[src/rtl/roundrobin_dispatch.sv]
// roundrobin_dispatch: round-robin distribution of one valid/ready stream over N output holding slots
module roundrobin_dispatch #(
    parameter int ARB_WIDTH  = 4,
    parameter int DATA_WIDTH = 32
) (
    input  logic                            clk,
    input  logic                            rst,
    input  logic                            pause_i,
    input  logic                            in_vld_i,
    output logic                            in_rdy_o,
    input  logic [DATA_WIDTH-1:0]           in_data_i,
    output logic [ARB_WIDTH-1:0]            out_vld_o,
    input  logic [ARB_WIDTH-1:0]            out_rdy_i,
    output logic [ARB_WIDTH*DATA_WIDTH-1:0] out_data_o,
    output logic [ARB_WIDTH-1:0]            sel_o
);
    localparam int W  = ARB_WIDTH;
    localparam int DW = DATA_WIDTH;

    logic [W-1:0]    ptr_q, ptr_d, vld_q, vld_d, free;
    logic [W*DW-1:0] data_q, data_d;
    logic [2*W-1:0]  dbl, grant;
    logic            accept;

    // Pick the first free slot at or after ptr, wrapping circularly; advance ptr past it on accept
    always_comb begin
        free     = ~vld_q | out_rdy_i;
        dbl      = {free, free};
        grant    = dbl & ~(dbl - {{W{1'b0}}, ptr_q});
        sel_o    = pause_i ? '0 : grant[W-1:0] | grant[2*W-1:W];
        in_rdy_o = |sel_o;
        accept   = in_vld_i & in_rdy_o;
        ptr_d    = accept ? W'({sel_o, sel_o} >> (W - 1)) : ptr_q;
    end

    // Load the chosen slot; a handshaken slot that is not reloaded goes empty, data holds
    always_comb begin
        vld_d  = vld_q;
        data_d = data_q;
        for (int i = 0; i < W; i++) begin
            vld_d[i]               = (accept & sel_o[i]) | (vld_q[i] & ~out_rdy_i[i]);
            data_d[i*DW +: DW]     = (accept & sel_o[i]) ? in_data_i : data_q[i*DW +: DW];
        end
    end

    // State registers; reset drops every held beat and points back at port 0
    always_ff @(posedge clk) begin
        if (rst) begin
            vld_q  <= '0;
            data_q <= '0;
            ptr_q  <= W'(1);
        end else begin
            vld_q  <= vld_d;
            data_q <= data_d;
            ptr_q  <= ptr_d;
        end
    end

    assign out_vld_o  = vld_q;
    assign out_data_o = data_q;
endmodule

[config.mk]
export PLATFORM = ihp-sg13g2
export DESIGN_NAME = roundrobin_dispatch
export DESIGN_NICKNAME = d
export VERILOG_FILES = /design/src/rtl/roundrobin_dispatch.sv
export SDC_FILE = /design/constraint.sdc
export NUM_CORES = 1
export LEC_CHECK = 0
export BUFFER_PORTS_ARGS = -buffer_cell sg13g2_buf_2
export CAP_MARGIN = 0
export CORE_UTILIZATION = 45
export CTS_CLUSTER_DIAMETER = 50
export DETAILED_ROUTE_END_ITERATION = 16
export PLACE_DENSITY_LB_ADDON = 0.1
export REMOVE_ABC_BUFFERS = 1
export SYNTH_ARGS = -nofsm -noshare
export SYNTH_HDL_FRONTEND = slang
export SYNTH_SLANG_ARGS = --single-unit
[constraint.sdc]
create_clock -name clk -period 4.1 [get_ports clk]
set_input_delay 0.41 -clock clk [delete_from_list [all_inputs] [get_ports clk]]
set_output_delay 0.41 -clock clk [all_outputs]
set_load 0.05 [all_outputs]
-- After elaboration in Yosys (flattened, before gate mapping)
Index checks and enable logic that the tools add are counted.
- output and inout port bits: 137
- memories: 0
- bits in writable memories: 0
- memory bits (read-only): 0
- bits in latches: 0
- logic and storage cells: 31
- flip-flop bits (word level): 136
- equality and inequality tests: 0
- divide/modulo/power cells: 0
- reductions and logical operators: 1
- shift-type cells: 0
- bitwise operators: 22
- add/sub/neg operators: 1
- multipliers: 0
- multiplexer cells: 1
- magnitude comparators: 0
- operators by type and width (operator ; count):
    1-bit AND ; 9
    8-bit AND ; 1
    8-bit NOT ; 1
    4-bit bitwise OR ; 2
    8-bit by 4-bit subtractor with 8-bit output ; 1
    4-bit 2-to-1 mux ; 1
    1-bit NOT ; 4
    4-bit NOT ; 1
    1-bit bitwise OR ; 4
    4-bit OR reduction ; 1

-- Logic depth before layout (Yosys ltp)
Gate-level depths: netlist of run 1.
- depth after elaboration: 11
- gate-level depth with buffers: 12
- gate-level depth less buffers: 7

-- Least setup slack after synthesis of run 1
No wires, ideal clock.
- path type: input-to-output
- start point: input port out_rdy_i[0]
- end point: output port in_rdy_o
- arrival: 1.515 ns
- stages: 9
- path slack: 2.175 ns
- cells stage by stage: nand3b_1 > buf_4 > a21o_1 > buf_4 > a21o_1 > o21ai_1 > buf_2 > a221oi_1 > nand2_1
- word-level cells in the longest chain between the ends: 7
- RTL lines (what ; RTL line ; RTL):
    from (decl) ; 13 ; input logic [ARB_WIDTH-1:0] out_rdy_i,
    4-bit bitwise OR (*) ; 27 ; free = ~vld_q | out_rdy_i;
    8-bit by 4-bit subtractor with 8-bit output ; 29 ; grant = dbl & ~(dbl - {{W{1'b0}}, ptr_q});
    8-bit NOT ; 29 ;
    8-bit AND (*) ; 29 ;
    4-bit bitwise OR (*) ; 30 ; sel_o = pause_i ? '0 : grant[W-1:0] | grant[2*W-1:W];
    4-bit 2-to-1 mux (*) ; 30 ;
    net sel_o[0] ; 15 ; output logic [ARB_WIDTH-1:0] sel_o
    4-bit OR reduction (*) ; 31 ; in_rdy_o = |sel_o;
    to (decl) ; 10 ; output logic in_rdy_o,
The timed path passes the listed nets; every way through them passes the cells marked *.

-- Final worst setup path of run 1
- start point: register ptr_q[0]
- end point: output port sel_o[1]
- word-level cells in the longest chain between the ends: 5
- RTL lines (what ; RTL line ; RTL):
    from (decl) ; 20 ; logic [W-1:0] ptr_q, ptr_d, vld_q, vld_d, free;
    from (signal assigned) ; 55 ; ptr_q <= ptr_d;
    8-bit by 4-bit subtractor with 8-bit output ; 29 ;
    8-bit NOT ; 29 ;
    8-bit AND ; 29 ;
    4-bit bitwise OR ; 30 ;
    4-bit 2-to-1 mux ; 30 ;
    to (decl) ; 15 ;
Every way passes these cells.

==> flow_summary.json, run 1 <==
{
  "status": "finished, violations left",
  "violations": "fanout limit",
  "cp.required_ps": 3690,
  "n_antenna_cell": 0,
  "metal3WireLength_um": 11800,
  "final_layout_size_suffix_gt1_share_pct": 23.4,
  "wl_metal2_um": 14700,
  "io_pins": 177,
  "cts_setup_buffers": 0,
  "grt_busiest_layer": "Metal2",
  "metal3_usage_pct": 14.7,
  "drv_fanout": 1,
  "peakVddDrop_mv": 4.30,
  "grt_pass1_wl_um": 41100,
  "post-dp-hpwl_um": 20800,
  "num-nets-final": 1083,
  "clk_pin_slew_ps": 20,
  "use_metal4_pct": 0.0691,
  "place.gp.congestion": 0.546,
  "rr_worst_depth": 10,
  "setup_viol": 0,
  "ctsHoldBuffers": 0,
  "rrSetupSlack_ps": 1930,
  "finalCriticalPeriod_ps": 2210,
  "slowest_stage": "dfrbpq_1",
  "insertion_delay_ps": 370,
  "rsz0062_at_grt": "no",
  "drcViolationCount": 0,
  "dr_wl_metal4_um": 348,
  "ys_seq_area_share_pct": 57.0,
  "ctsResizeCount": 0,
  "num_vias": 5504,
  "fp.coreArea_mm2": 0.0255,
  "grt_max_degree": 17,
  "antenna_found_initial": 0,
  "start_util_pct": 45.8,
  "min_from": "rst",
  "fmax_mhz": 453,
  "crit_path_end_kind": "output port",
  "timing.max_cap.violations": 0,
  "vias_per_cell": 5.25,
  "hold_viol_final": 0,
  "dpl.cell_count": 992,
  "ant_nets": 0,
  "crit_type": "flip-flop to output port",
  "metal2_usage_pct": 23.4,
  "drv_slew": 0,
  "tap_cells": 0,
  "crit_fanout": 8,
  "timing.rr.end": "out_data_o[50]",
  "yosys_warnings": 1,
  "setup-tns-final_ps": 0,
  "die_w_um": 196,
  "die_y_um": 196,
  "syn_area_mm2": 0.0117,
  "min_delay_path_depth": 2,
  "clock_skew_ps": 5.91,
  "postRouteWirelength_um": 26800,
  "grt_pass1_vias": 5819,
  "crit_chain": "nand3b_1, a21o_1, nand2_1, a221oi_1, buf_1, nor2_1, buf_2",
  "std_cell_rows": 42,
  "min_path_type": "input port to flip-flop",
  "cts_buffers": 49,
  "cts_tree": "done",
  "ys_types": 33,
  "whs_ps": 218,
  "syn_inst": 679,
  "cp.arrival_ps": 1800,
  "ctsLongestPathBuffers": 3,
  "firstDrtPassIters": 4,
  "initialDrtViolationCount": 309,
  "track_usage_pct": 9.30,
  "htreeDepth": 5,
  "synth_seq_cells": 136,
  "stdcell_count": 1049,
  "holdPathEnd": "out_data_o[7]",
  "power-per-cell-area_mw_per_mm2": 243,
  "numPortBuffers": 176,
  "worstMarginPinSlew_ps": 373,
  "timing.rr.start": "ptr_q[0]",
  "crit_family": "simple AND/OR/NAND/NOR gates",
  "slew_headroom_pct": 85.1,
  "leakagePower_nw": 711,
  "grt_overflow_total": 0,
  "critPathBufInv": 2,
  "cts_sinks": 136,
  "die_area_mm2": 0.0385,
  "postSynthAreaPerCell_um2": 17.2,
  "syn2layout_area_growth_pct": 31.1,
  "cts-root-buf": "buf_8",
  "cpPeakStageDelay_ps": 240,
  "fin_crit_sh_pct": 53.9,
  "wire_per_inst_um": 25.6,
  "crit_path_start_kind": "flip-flop"
}
[per-layer routing]
| metal | share of wire, % | vias up |
|---|---|---|
| Metal5 | 0 | - |
| Metal4 | 1.3 | 0 |
| Metal3 | 44 | 57 |
| Metal2 | 55 | 2478 |
| Metal1 | - | 2969 |
[cell usage in the layout, fill, tap and decap left out, types with 10 or more instances in the layout]
| master | synthesis | final |
|---|---|---|
| nand2_1 | 234 | 234 |
| buf_2 | 8 | 176 |
| dfrbpq_1 | 136 | 136 |
| tiehi | 1 | 136 |
| a21oi_1 | 132 | 132 |
| buf_1 | 19 | 59 |
| o21ai_1 | 37 | 37 |
| buf_8 | 20 | 33 |
| inv_1 | 9 | 17 |
| buf_16 | 3 | 16 |
| nor2_1 | 10 | 10 |
| a21oi_2 | 10 | 10 |
[synthesized netlist by cell type, drive strengths merged]
cell | count | area share, %
a21o | 5 | 0.54
a21oi | 142 | 11
a221oi | 4 | 0.50
a22oi | 2 | 0.19
and2 | 4 | 0.31
and4 | 1 | 0.12
buf | 57 | 7.9
dfrbpq | 136 | 57
inv | 10 | 0.48
nand2 | 237 | 15
nand2b | 4 | 0.36
nand3 | 4 | 0.31
nand3b | 4 | 0.43
nand4 | 6 | 0.56
nor2 | 11 | 0.71
nor2b | 4 | 0.37
nor3 | 5 | 0.39
nor4 | 3 | 0.47
o21ai | 37 | 2.9
or3 | 1 | 0.11
tiehi | 1 | 0.062
xnor2 | 1 | 0.12
[flip-flops by register name (all words and copies together) (netlist names)]
register	flops
ptr_q	4
out_vld_o	4
out_data_o	128
[logic make-up (layout without fill, tap and decap cells)]
family	after synthesis	in the layout	share of synthesized area, %
DFF	136	136	57.0
buffers and inverters	67	302	8.35
other	1	136	0.0620
xor gates and xnor gates	1	1	0.124
and+or+nand+nor	284	284	18.9
AOI/OAI and AO/OA	190	190	15.6
[metrics by stage]
step                setup slack, ps  power [W]  util, %  area (um2)
floorplan                       975    0.00199        -       11800
global placement               1730    0.00209     54.0       13800
detailed placement             1710    0.00209     54.0       13800
CTS                            1880    0.00374     60.0       15300
global route                   1710    0.00383     60.0       15300
finish                         1890    0.00373     60.0       15300
[power breakdown]
group	switching (W)	total (W)	internal, W
registers	0.0000157	0.00186	0.00184
logic	0.000161	0.000217	0.0000566
clock network	0.000489	0.00165	0.00116
total	0.000666	0.00373	0.00306
[area by class of cell]
cell class	count	area [um2]
tie cells	136	987
clock inverters	8	43.5
clock buffers	49	1500
flip-flops and latches	136	6660
multi-input cells	475	4050
repair buffers	235	2020
fillers	1450	10200
inverters	10	56.2
[how the worst max path moves through the flow]
stage          cells past startpoint          from  slack (ps)              to
5_1_grt                           10      ptr_q[0]        1710  out_data_o[51]
3_3_place_gp                      11  out_rdy_i[0]        1730  out_data_o[32]
6_report                           7      ptr_q[0]        1890        sel_o[1]
3_5_place_dp                      11  out_rdy_i[0]        1710  out_data_o[50]
4_1_cts                            7      ptr_q[0]        1880        in_rdy_o
2_1_floorplan                      7  out_rdy_i[1]         980        ptr_q[2]
No activity file was read; power rests on OpenSTA's default activity.
==> run 2, diff against run 1 <==
==> constraint.sdc (replaced) <==
create_clock -name clk -period 2.1 [get_ports clk]
set_input_delay 0.21 -clock clk [delete_from_list [all_inputs] [get_ports clk]]
set_output_delay 0.21 -clock clk [all_outputs]
set_load 0.05 [all_outputs]
==> run 2 against run 1 <==
Setup slack worse by 1700 ps; utilization up 0.87 points; critical endpoint is now in_rdy_o; clock power grew 94%; critical path depth increased by 2; sequential power rose by 95%; non-clock buffer count up 18; hold slack got worse by 180 ps; wire length up 1.8%; clock skew fell by 1.1 ps; critical path type unchanged; sequential share of layout area fell by 0.62 points; largest cell class unchanged; the run still ends with fanout limit unresolved.
==> flow_summary.json, run 2 (synthesis results as in run 1) <==
{
  "hold_viol_final": 0,
  "whs_ps": 34.9,
  "crit_path_start_kind": "flip-flop",
  "start_util_pct": 45.8,
  "violations": "fanout limit",
  "setup-tns-final_ps": 0,
  "slew_headroom_pct": 88.9,
  "clock_skew_ps": 4.83,
  "final_area_mm2": 0.0156,
  "fin_crit_sh_pct": 93.1,
  "drv_fanout": 1,
  "leakagePower_nw": 710,
  "fp.coreArea_mm2": 0.0255,
  "placed_area_mm2": 0.0140,
  "io_pins": 177,
  "finalCriticalPeriod_ps": 1960,
  "track_usage_pct": 9.48,
  "drcViolationCount": 0,
  "n_fill_cell": 1393,
  "status": "finished, violations left",
  "metal3_usage_pct": 15.6,
  "timing.max_cap.violations": 0,
  "grt_pass1_wl_um": 41800,
  "ant_nets": 0,
  "timing.rr.start": "out_vld_o[1]",
  "n_antenna_cell": 0,
  "rrSetupSlack_ps": 350,
  "grt_max_degree": 17,
  "power-per-cell-area_mw_per_mm2": 468,
  "timing.rr.end": "out_data_o[86]",
  "cts_tree": "done",
  "final_layout_size_suffix_gt1_share_pct": 24.4,
  "largest_reg_flops": 128,
  "num_vias": 5638,
  "htreeDepth": 5,
  "insertion_delay_ps": 370,
  "die_y_um": 196,
  "regArea_mm2": 0.00666,
  "std_cell_rows": 42,
  "vias_per_cell": 5.28,
  "min_delay_path_depth": 3,
  "tap_cells": 0,
  "setup_viol": 0,
  "post-place-ws_ps": 278,
  "use_metal4_pct": 0,
  "cp.required_ps": 1890,
  "peakVddDrop_mv": 16.8,
  "die_area_mm2": 0.0385,
  "initialDrtViolationCount": 196,
  "holdPathEnd": "out_data_o[102]",
  "cts_buffers": 49,
  "post-dp-hpwl_um": 21400,
  "min_path_type": "input port to flip-flop",
  "cts-root-buf": "buf_8",
  "grt_overflow_total": 0,
  "crit_fanout": 6,
  "mostFrequentLayoutCell": "nand2_1",
  "ctsLongestPathBuffers": 3,
  "cp.arrival_ps": 1750,
  "syn2layout_area_growth_pct": 32.9,
  "fmax_mhz": 511,
  "grt_pass1_vias": 6049,
  "multi_input_area_mm2": 0.00405,
  "min_from": "in_data_i[6]",
  "place.gp.congestion": 0.547,
  "firstDrtPassIters": 4,
  "metal2_usage_pct": 23.2,
  "num-nets-final": 1101,
  "numPortBuffers": 176,
  "clk_pin_slew_ps": 20,
  "layout_common_cells": "234 x nand2_1, 186 x buf_2, 136 x dfrbpq_1, 136 x tiehi, 132 x a21oi_1",
  "crit_type": "flip-flop to output port",
  "worstMarginPinSlew_ps": 278,
  "drv_slew": 0,
  "cts_sinks": 136,
  "grt_busiest_layer": "Metal2",
  "die_w_um": 196,
  "crit_path_end_kind": "output port",
  "wire_per_inst_um": 25.6,
  "setup_ws_ps": 144,
  "postRouteWirelength_um": 27300,
  "rr_worst_depth": 9,
  "rsz0062_at_grt": "no",
  "antenna_found_initial": 0
}
run 2: area by class of cell:
class	count	share of cell area, %
Timing Repair Buffer	253	14.4
Clock buffer	49	9.67
Multi-Input combinational cell	475	26.1
Tie cell	136	6.35
Clock inverter	8	0.280
Inverter	10	0.362
Sequential cell	136	42.8
run 2: worst max-delay path by stage:
stage,start,end
2_1_floorplan,out_vld_o[0],ptr_q[2]
3_3_place_gp,out_rdy_i[0],out_data_o[1]
3_5_place_dp,out_rdy_i[0],out_data_o[1]
4_1_cts,ptr_q[0],in_rdy_o
5_1_grt,ptr_q[3],in_rdy_o
6_report,ptr_q[0],in_rdy_o
run 2: metrics by stage:
stage,cells,power [W],util (%)
6_report,1067,0.00727,60.9
5_1_grt,1067,0.00748,60.9
4_1_cts,1066,0.00730,60.9
3_5_place_dp,1009,0.00409,54.8
3_3_place_gp,1009,0.00409,54.8
2_1_floorplan,757,0.00388,-
run 2: routing by layer:
metal	wire (um)	share of wire, %	vias up
Metal1	-	-	3004
Metal4	626	2.3	0
Metal2	14100	52	2551
Metal3	12500	46	83
Metal5	0	0	-
run 2: where the power goes:
part / internal, W / switching (W)
Sequential: 0.00360 / 0.0000315
Combinational: 0.000120 / 0.000319
Clock: 0.00227 / 0.000938
Total: 0.00598 / 0.00129
run 2: timing repair:
action                                  4_1_cts  5_1_grt
endpoints found under the setup margin        0        2
setup buffers                                 0        1
gates resized for setup                       0        1
hold endpoints to repair                      0        0
hold buffers                                  0        0
run 2: critical path, stage by stage, from the launching register on:
cell      delay [ps]
dfrbpq_1         250
nand3b_1         110
buf_4            110
a21o_1           160
a21o_1           130
o21ai_1          130
buf_1            160
a221oi_1         100
nand2_1           80
buf_2            160
==> run 3, diff against run 2 <==
--- a/config.mk
+++ b/config.mk
@@ -8,6 +8,7 @@
 export BUFFER_PORTS_ARGS = -buffer_cell sg13g2_buf_2
 export CAP_MARGIN = 0
 export CORE_UTILIZATION = 45
+export CTS_BUF_LIST = sg13g2_buf_16
 export CTS_CLUSTER_DIAMETER = 50
 export DETAILED_ROUTE_END_ITERATION = 16
 export PLACE_DENSITY_LB_ADDON = 0.1
==> run 3 against run 2 <==
The flow still finishes with violations (fanout limit); largest power group is now the clock network; first-iteration DRC count up 35%; combinational power about the same; clock skew down 1.1 ps; register-to-register slack worse by 70 ps; via count up 0.23%.
==> flow_summary.json, run 3 (synthesis results as in run 1) <==
{
  "status": "finished, violations left",
  "violations": "fanout limit",
  "p_int_w": 0.00710,
  "num-nets-final": 1100,
  "n_fill_cell": 1335,
  "endpoint": "in_rdy_o",
  "cts_setup_buffers": 0,
  "place.gp.congestion": 0.547,
  "die_y_um": 196,
  "post-dp-hpwl_um": 21400,
  "worstMarginPinSlew_ps": 305,
  "ctsHoldBuffers": 0,
  "layout_common_cells": "234 x nand2_1, 185 x buf_2, 136 x dfrbpq_1, 136 x tiehi, 132 x a21oi_1",
  "insertion_delay_ps": 280,
  "antenna_found_initial": 0,
  "p_comb_share_pct": 5.1,
  "crit_type": "flip-flop to output port",
  "rr_worst_depth": 9,
  "drv_slew": 0,
  "final_area_mm2": 0.0163,
  "ctsResizeCount": 0,
  "vias_per_cell": 5.30,
  "placed_area_mm2": 0.0140,
  "die_area_mm2": 0.0385,
  "tap_cells": 0,
  "grt_pass1_vias": 6016,
  "cp.required_ps": 1890,
  "grt_pass1_wl_um": 41900,
  "cts_sinks": 136,
  "fmax_mhz": 512,
  "crit_path_start_kind": "flip-flop",
  "mostFrequentLayoutCell": "nand2_1",
  "slew_headroom_pct": 87.8,
  "timing.max_cap.violations": 0,
  "postRouteWirelength_um": 27400,
  "largest_reg_flops": 128,
  "whs_ps": 121,
  "switching_share_pct": 17.2,
  "clkPwrFrac_pct": 52.6,
  "wire_per_inst_um": 25.7,
  "rrSetupSlack_ps": 280,
  "cts_tree": "done",
  "min_path_type": "input port to flip-flop",
  "firstDrtPassIters": 4,
  "fp.coreArea_mm2": 0.0255,
  "die_w_um": 196,
  "drcViolationCount": 0,
  "ctsLongestPathBuffers": 3,
  "io_pins": 177,
  "grt_overflow_total": 0,
  "grt_max_degree": 17,
  "finalCriticalPeriod_ps": 1950,
  "start_util_pct": 45.8,
  "num_vias": 5651,
  "std_cell_rows": 42,
  "cts-root-buf": "buf_16",
  "power-per-cell-area_mw_per_mm2": 528,
  "rsz0062_at_grt": "no",
  "startpoint": "ptr_q[0]",
  "htreeDepth": 5,
  "numPortBuffers": 176,
  "switching_power_w": 0.00148,
  "final_layout_size_suffix_gt1_share_pct": 24.2,
  "cp.arrival_ps": 1740,
  "crit_path_end_kind": "output port",
  "leakagePower_nw": 690,
  "peakVddDrop_mv": 7.07,
  "crit_fanout": 6,
  "fin_crit_sh_pct": 93.0,
  "cts_buffers": 49,
  "drv_fanout": 1,
  "seqPwrFrac_pct": 42.3,
  "clk_pin_slew_ps": 20,
  "ant_nets": 0,
  "n_antenna_cell": 0,
  "hold_viol_final": 0,
  "initialDrtViolationCount": 265,
  "syn2layout_area_growth_pct": 38.9,
  "setup_viol": 0,
  "clock_skew_ps": 3.71,
  "timing.rr.end": "out_data_o[122]",
  "track_usage_pct": 9.50,
  "timing.rr.start": "ptr_q[0]"
}
-- run 3: critical path, stage by stage (launching register included) --
cell and delay (ps):
dfrbpq_1 250, nand3b_1 230, a21o_1 210, a21o_1 130, o21ai_1 130, buf_1 160, a221oi_1 110, nand2_1 80
buf_2 160
-- run 3: worst min-delay path by stage --
stage | from | cells past startpoint | slack (ps) | to
finish | in_data_i[16] | 3 | 120 | out_data_o[80]
global route | in_data_i[1] | 3 | 100 | out_data_o[65]
CTS | in_data_i[6] | 3 | 100 | out_data_o[102]
detailed placement | out_data_o[125] | 2 | 290 | out_data_o[125]
global placement | out_data_o[125] | 2 | 280 | out_data_o[125]
floorplan | rst | 1 | 260 | out_data_o[108]
-- run 3: final cells by class --
cell class                      count  area, um2  share of cell area [%]
Inverter                           10       56.2                   0.346
Multi-Input combinational cell    475       4050                    24.9
Clock inverter                      8       43.5                   0.268
Sequential cell                   136       6660                    41.0
Timing Repair Buffer              252       2230                    13.7
Clock buffer                       49       2220                    13.7
Tie cell                          136        987                    6.07
-- run 3: metal layers --
metal	wire length, um	track usage (%)	vias to the layer above
Metal3	12600	15.5	87
Metal5	4	0	-
Metal1	-	-	3003
Metal4	299	0	2
Metal2	14500	23.4	2559
-- run 3: power by group through the flow --
| stage | combinational (W) | clock, W | sequential, W |
|---|---|---|---|
| 2_1_floorplan | 0.000144 | 0 | 0.00374 |
| 3_3_place_gp | 0.000434 | 0 | 0.00365 |
| 3_5_place_dp | 0.000435 | 0 | 0.00366 |
| 4_1_cts | 0.000438 | 0.00454 | 0.00363 |
| 5_1_grt | 0.000480 | 0.00468 | 0.00364 |
| 6_report | 0.000440 | 0.00451 | 0.00363 |
-- run 3: through the flow --
step	total power, W	cells	TNS (ps)	util, %	setup WS (ps)
CTS	0.00861	1066	0	63.7	170
global route	0.00879	1066	0	63.7	29.7
floorplan	0.00388	757	-33780	-	-933
global placement	0.00409	1009	0	54.8	308
detailed placement	0.00409	1009	0	54.8	278
finish	0.00858	1066	0	63.7	147
